[config.mk]
export PLATFORM = asap7
export DESIGN_NAME = id_hazard_control
export DESIGN_NICKNAME = d
export VERILOG_FILES = /design/src/rtl/processor_pkg.sv /design/src/rtl/id_forward_select.sv /design/src/rtl/id_hazard_control.sv
export SDC_FILE = /design/constraint.sdc
export NUM_CORES = 1
export LEC_CHECK = 0
export BUFFER_PORTS_ARGS = -buffer_cell BUFx2_ASAP7_75t_R
export CORE_AREA = 1 1 9.2 10.2
export CORNER = TC
export CTS_CLUSTER_DIAMETER = 15
export DETAILED_ROUTE_END_ITERATION = 12
export DIE_AREA = 0 0 10.2 11.2
export PLACE_DENSITY = 0.59
export SLEW_MARGIN = 30
export SYNTH_ARGS = -nofsm -noshare
export SYNTH_HDL_FRONTEND = slang
export SYNTH_SLANG_ARGS = --single-unit
[constraint.sdc]
# times in ps, capacitances in fF
create_clock -name clock -period 460 [get_ports clock]
set_input_delay 23 -clock clock [delete_from_list [all_inputs] [get_ports clock]]
set_output_delay 23 -clock clock [all_outputs]
set_load 5 [all_outputs]
[src/rtl/processor_pkg.sv]
// Shared decode-stage definitions: forwarding select codes and the hazard slot record
// that tracks an in-flight register write.
package processor_pkg;

    localparam int REG_IDX_W = 3;

    localparam logic [1:0] FWD_BANK   = 2'b00;
    localparam logic [1:0] FWD_EXMEM  = 2'b01;
    localparam logic [1:0] FWD_MEMWB  = 2'b10;
    localparam logic [1:0] FWD_WBHOLD = 2'b11;

    typedef struct packed {
        logic                 valid;
        logic [REG_IDX_W-1:0] dest;
        logic                 writes;
        logic                 is_load;
    } hz_slot_t;

endpackage

[src/rtl/id_forward_select.sv]
// Per-operand hazard lookup: picks the youngest in-flight producer of one source register
// and flags a producer that is a load still sitting in EX.
module id_forward_select
    import processor_pkg::*;
(
    input  logic [REG_IDX_W-1:0] idx_i,
    input  logic                 uses_i,
    input  hz_slot_t             slot_ex_i,
    input  hz_slot_t             slot_mem_i,
    input  hz_slot_t             slot_wb_i,
    output logic                 match_ex_load_o,
    output logic [1:0]           fwd_sel_o
);

    function automatic logic slot_hit(input hz_slot_t s, input logic [REG_IDX_W-1:0] idx,
                                      input logic uses);
        return s.valid && s.writes && (s.dest == idx) && uses;
    endfunction

    logic hit_ex, hit_mem, hit_wb;

    assign hit_ex  = slot_hit(slot_ex_i,  idx_i, uses_i);
    assign hit_mem = slot_hit(slot_mem_i, idx_i, uses_i);
    assign hit_wb  = slot_hit(slot_wb_i,  idx_i, uses_i);

    assign match_ex_load_o = hit_ex && slot_ex_i.is_load;

    // Youngest producer wins so the consumer never sees a stale value.
    always_comb begin
        fwd_sel_o = FWD_BANK;
        if (hit_ex)       fwd_sel_o = FWD_EXMEM;
        else if (hit_mem) fwd_sel_o = FWD_MEMWB;
        else if (hit_wb)  fwd_sel_o = FWD_WBHOLD;
    end

endmodule

[src/rtl/id_hazard_control.sv]
// ID-stage hazard controller: tracks pending writes in EX/MEM/WB, raises the load-use
// stall, qualifies issue and registers the EX operand forwarding selects.
module id_hazard_control
    import processor_pkg::*;
#(
    parameter int STALL_CNT_W = 16
) (
    input  logic                   clock,
    input  logic                   reset_n,
    input  logic                   id_valid,
    input  logic [REG_IDX_W-1:0]   id_rs,
    input  logic [REG_IDX_W-1:0]   id_rt,
    input  logic                   id_uses_rs,
    input  logic                   id_uses_rt,
    input  logic [REG_IDX_W-1:0]   id_dest,
    input  logic                   id_writes,
    input  logic                   id_is_load,
    input  logic                   flush,
    input  logic                   freeze,
    output logic                   stall,
    output logic                   issue,
    output logic [1:0]             fwd_a,
    output logic [1:0]             fwd_b,
    output logic [STALL_CNT_W-1:0] stall_count
);

    hz_slot_t               ex_q, mem_q, wb_q;
    hz_slot_t               ex_d, mem_d, wb_d;
    logic [1:0]             fwd_a_q, fwd_a_d, fwd_b_q, fwd_b_d;
    logic [STALL_CNT_W-1:0] cnt_q, cnt_d;
    logic                   ld_a, ld_b;
    logic [1:0]             sel_a, sel_b;

    id_forward_select u_sel_rs (
        .idx_i           (id_rs),
        .uses_i          (id_uses_rs),
        .slot_ex_i       (ex_q),
        .slot_mem_i      (mem_q),
        .slot_wb_i       (wb_q),
        .match_ex_load_o (ld_a),
        .fwd_sel_o       (sel_a)
    );

    id_forward_select u_sel_rt (
        .idx_i           (id_rt),
        .uses_i          (id_uses_rt),
        .slot_ex_i       (ex_q),
        .slot_mem_i      (mem_q),
        .slot_wb_i       (wb_q),
        .match_ex_load_o (ld_b),
        .fwd_sel_o       (sel_b)
    );

    // Flush overrides the stall: the instruction is discarded rather than held.
    assign stall = id_valid && !flush && (ld_a || ld_b);
    assign issue = id_valid && !stall && !flush && !freeze;

    always_comb begin
        ex_d    = ex_q;
        mem_d   = mem_q;
        wb_d    = wb_q;
        fwd_a_d = fwd_a_q;
        fwd_b_d = fwd_b_q;
        cnt_d   = cnt_q;
        if (!freeze) begin
            wb_d    = mem_q;
            mem_d   = flush ? '0 : ex_q;
            ex_d    = '0;
            fwd_a_d = FWD_BANK;
            fwd_b_d = FWD_BANK;
            if (issue) begin
                ex_d.valid   = 1'b1;
                ex_d.dest    = id_dest;
                ex_d.writes  = id_writes;
                ex_d.is_load = id_is_load;
                fwd_a_d      = sel_a;
                fwd_b_d      = sel_b;
            end
            if (stall && (cnt_q != {STALL_CNT_W{1'b1}})) cnt_d = cnt_q + 1'b1;
        end
    end

    always_ff @(posedge clock or negedge reset_n) begin
        if (!reset_n) begin
            ex_q    <= '0;
            mem_q   <= '0;
            wb_q    <= '0;
            fwd_a_q <= FWD_BANK;
            fwd_b_q <= FWD_BANK;
            cnt_q   <= '0;
        end else begin
            ex_q    <= ex_d;
            mem_q   <= mem_d;
            wb_q    <= wb_d;
            fwd_a_q <= fwd_a_d;
            fwd_b_q <= fwd_b_d;
            cnt_q   <= cnt_d;
        end
    end

    assign fwd_a       = fwd_a_q;
    assign fwd_b       = fwd_b_q;
    assign stall_count = cnt_q;

endmodule

==> out/results.txt <==
status - finished clean
sequential cell area - 13.6 um^2
CP Max Fanout - 15
placed cell areas - 34.6 um^2
Cells on Worst Hold Path - 3
Layout Skew - 6.43 ps
TNS Setup - 0 ps
Synth top area share - 0.475
Final Net Count - 291
antenna viol nets, final - 0
clock latency at the later pin of the worst-skew pair - 55 ps
r2r startpoint - stall_count[1]$_DFFE_PN0P_
Min Hold Slack - 3.08 ps
worst path cell trace - OR4x2, OR5x1, OR5x1, NAND3x2, OR5x2, XNOR2x2
CP Capture Type - register
Setup Buffers After CTS - 0
Avg Vias per Cell - 5.68
Vias - 1931
hold path startpoint - id_writes
endpoints failing hold - 0
share of cells above drive strength 1 - 0.394
Syn Std Cell Area - 28.7 um^2
max cap viols - 0
core area - 72.7 um^2
pin slew with the least headroom to its limit - 159 ps
Fillers - 409
Routed WL - 544 um
fmax - 2530 MHz
CP max stage cell - DFFASRHQNx1
Rel. slew slack - 0.503
Crit Path Class - register to register
count of final setup violators - 0
Max Transition Viols Final - 0
n_diodes - 0
CP max stage delay - 82 ps
PD cells - 4030 mW/mm^2
initial core utilization - 0.396
Compound-Gate Fraction of Synth Area - 0.113
pin count of the biggest net entering global routing - 37
DRC Markers - 0
Avg Inst Size Synth - 0.157 um^2
cts bufs inserted - 5
Top delay family on crit path - simple AND/OR/NAND/NOR gates
first-pass GRT wire length - 879 um
clk sinks - 36
R2R cell count - 6
Final Wtd Congestion - 0.559
Seq/Total Area, Yosys - 0.475
clk slew on worst S/H paths - 36 ps
Hold WC Path Type - input pin to register
Area Overhead vs Synth - 26.1%
DR pass1 iterations - 4
Max Root-Sink Buffers - 2
xor/xnor share of the synthesized area - 0.158
Yosys top cell by area - DFFASRHQNx1
Min-Delay Endpoint - ex_q[1]$_DFFE_PN0N_
post-synthesis simple-gate area fraction - 0.183
Bufs and invs on worst path - 0
Finished Cell Area - 36.2 um^2
routed wire length on M4 - 53 um
IO buf count - 39
aggregate global routing overflow - 0
synth warn - 1
HPWL Detailed - 420 um
CTS H-tree depth - 2
peak supply drop - 1.03 mV
P_leak - 26.1 nW
io pins - 40
Die H - 11.2 um
full die area - 114 um^2
Data required, critical path - 497 ps
reg2reg end - stall_count[7]$_DFFE_PN0P_
largest family of logic cells by synthesized area - simple AND/OR/NAND/NOR gates
fin crit period - 394 ps
die width - 10.2 um
GRT Util Overall - 0.0612
Yosys cell types - 27
Synth Instances - 183
Synth area leaders - DFFASRHQNx1 47%, XOR2x2 10%, INVx1 5.0%
CTS tree - done
Top cell by count, worst path - OR5x1
ratio of final minimum period to clock period - 0.858
M3 wire length - 282 um
1st-iter DRT viols - 55
synthesized flop and latch total - 36
multi-input logic area - 13.0 um^2
row cnt - 33
arrival time worst endpoint - 431 ps
Startpoint Class - register
root buf cell - BUFx2
Routed M2 length - 196 um
unrepaired setup endpoints after global routing - false
R2R Setup Slk - 66 ps
Routed WL per cell - 1.60 um
Adder-Cell Fraction of Synth Area - 0
vias in the first global route - 1913
[final cells by class]
| class | instances | share of cell area |
|---|---|---|
| Multi-Input combinational cell | 108 | 0.360 |
| Clock buffer | 6 | 0.0157 |
| Tie cell | 36 | 0.0434 |
| Inverter | 33 | 0.0398 |
| Tap cell | 66 | 0.0531 |
| Timing Repair Buffer | 53 | 0.107 |
| Sequential cell | 36 | 0.377 |
| Clock inverter | 2 | 0.00442 |
[state kept, by name (all words and copies together), names as in the netlist]
| signal | cells |
|---|---|
| stall_count | 16 |
| ex_q | 6 |
| wb_q | 5 |
| mem_q | 5 |
| fwd_a | 2 |
| fwd_b | 2 |
[routing by layer]
layer,track usage,vias up,share of wire
M2,0.125,1070,0.36
M1,-,753,-
M7,0,-,0
M3,0.132,89,0.52
M5,0.0141,0,0.022
M6,0,0,0
M4,0.0267,19,0.097
[placed cells by master, fill, tap and decap left out, types with 4 or more instances in the layout]
master / count
XNOR2x2: 6
AND2x2: 9
OR3x1: 10
AO21x1: 4
BUFx2: 57
AND5x1: 7
INVx1: 33
AO32x1: 9
XNOR2x1: 4
XOR2x2: 18
AOI21x1: 6
OAI21x1: 9
OR4x2: 5
TIEHIx1: 36
DFFASRHQNx1: 36
[Yosys cell counts, drive strengths merged]
| library cell | count |
|---|---|
| AND2 | 10 |
| BUF | 5 |
| OR4 | 5 |
| DFFASRHQN | 36 |
| OA21 | 1 |
| NOR2 | 3 |
| AO21 | 4 |
| NAND2 | 2 |
| XOR2 | 18 |
| XNOR2 | 10 |
| INV | 33 |
| AOI21 | 6 |
| AO32 | 9 |
| OAI21 | 9 |
| AND5 | 7 |
| AND3 | 3 |
| OR3 | 13 |
| OR5 | 3 |
| AND4 | 2 |
| NAND3 | 1 |
| TIEHI | 1 |
| OR2 | 2 |
[what timing repair did]
action                                 CTS  global route
hold buffers                            11             2
resized for setup                        0             0
endpoints found under the hold margin   48             2
[cell families after synthesis]
group,after synthesis
buf+inv,38
other cells,1
flops,36
compound gates,29
xor+xnor,28
simple gates,51
[tightest hold or removal path: cells and delay by family]
family / cells / cell delay (ps)
buffers and inverters: 2 / 32
AO/OA/AOI/OAI: 1 / 22
[power by group]
group          switching, W  total [W]  internal (W)
clock network     0.0000336  0.0000557     0.0000221
logic             0.0000122  0.0000251     0.0000129
registers        0.00000334  0.0000654     0.0000620
total             0.0000491   0.000146     0.0000970
[worst max-delay path by stage]
stage	start	endpoint	slack (ps)	cells past startpoint
2_1_floorplan	stall_count[1]$_DFFE_PN0P_	stall_count[9]$_DFFE_PN0P_	86	7
3_3_place_gp	stall_count[1]$_DFFE_PN0P_	stall_count[7]$_DFFE_PN0P_	79	6
3_5_place_dp	stall_count[1]$_DFFE_PN0P_	stall_count[9]$_DFFE_PN0P_	74	6
4_1_cts	stall_count[1]$_DFFE_PN0P_	stall_count[7]$_DFFE_PN0P_	65	6
5_1_grt	stall_count[1]$_DFFE_PN0P_	stall_count[7]$_DFFE_PN0P_	55	6
6_report	stall_count[1]$_DFFE_PN0P_	stall_count[7]$_DFFE_PN0P_	66	6
[per-stage QoR]
step	instances	setup slack, ps	utilization	power (W)
2_1_floorplan	218	85.6	-	0.0000837
3_3_place_gp	319	78.7	0.476	0.0000908
3_5_place_dp	319	73.5	0.476	0.0000909
4_1_cts	338	65.0	0.497	0.000147
5_1_grt	340	55.1	0.499	0.000152
6_report	340	65.5	0.499	0.000146
(Power assumes the default switching activity.)
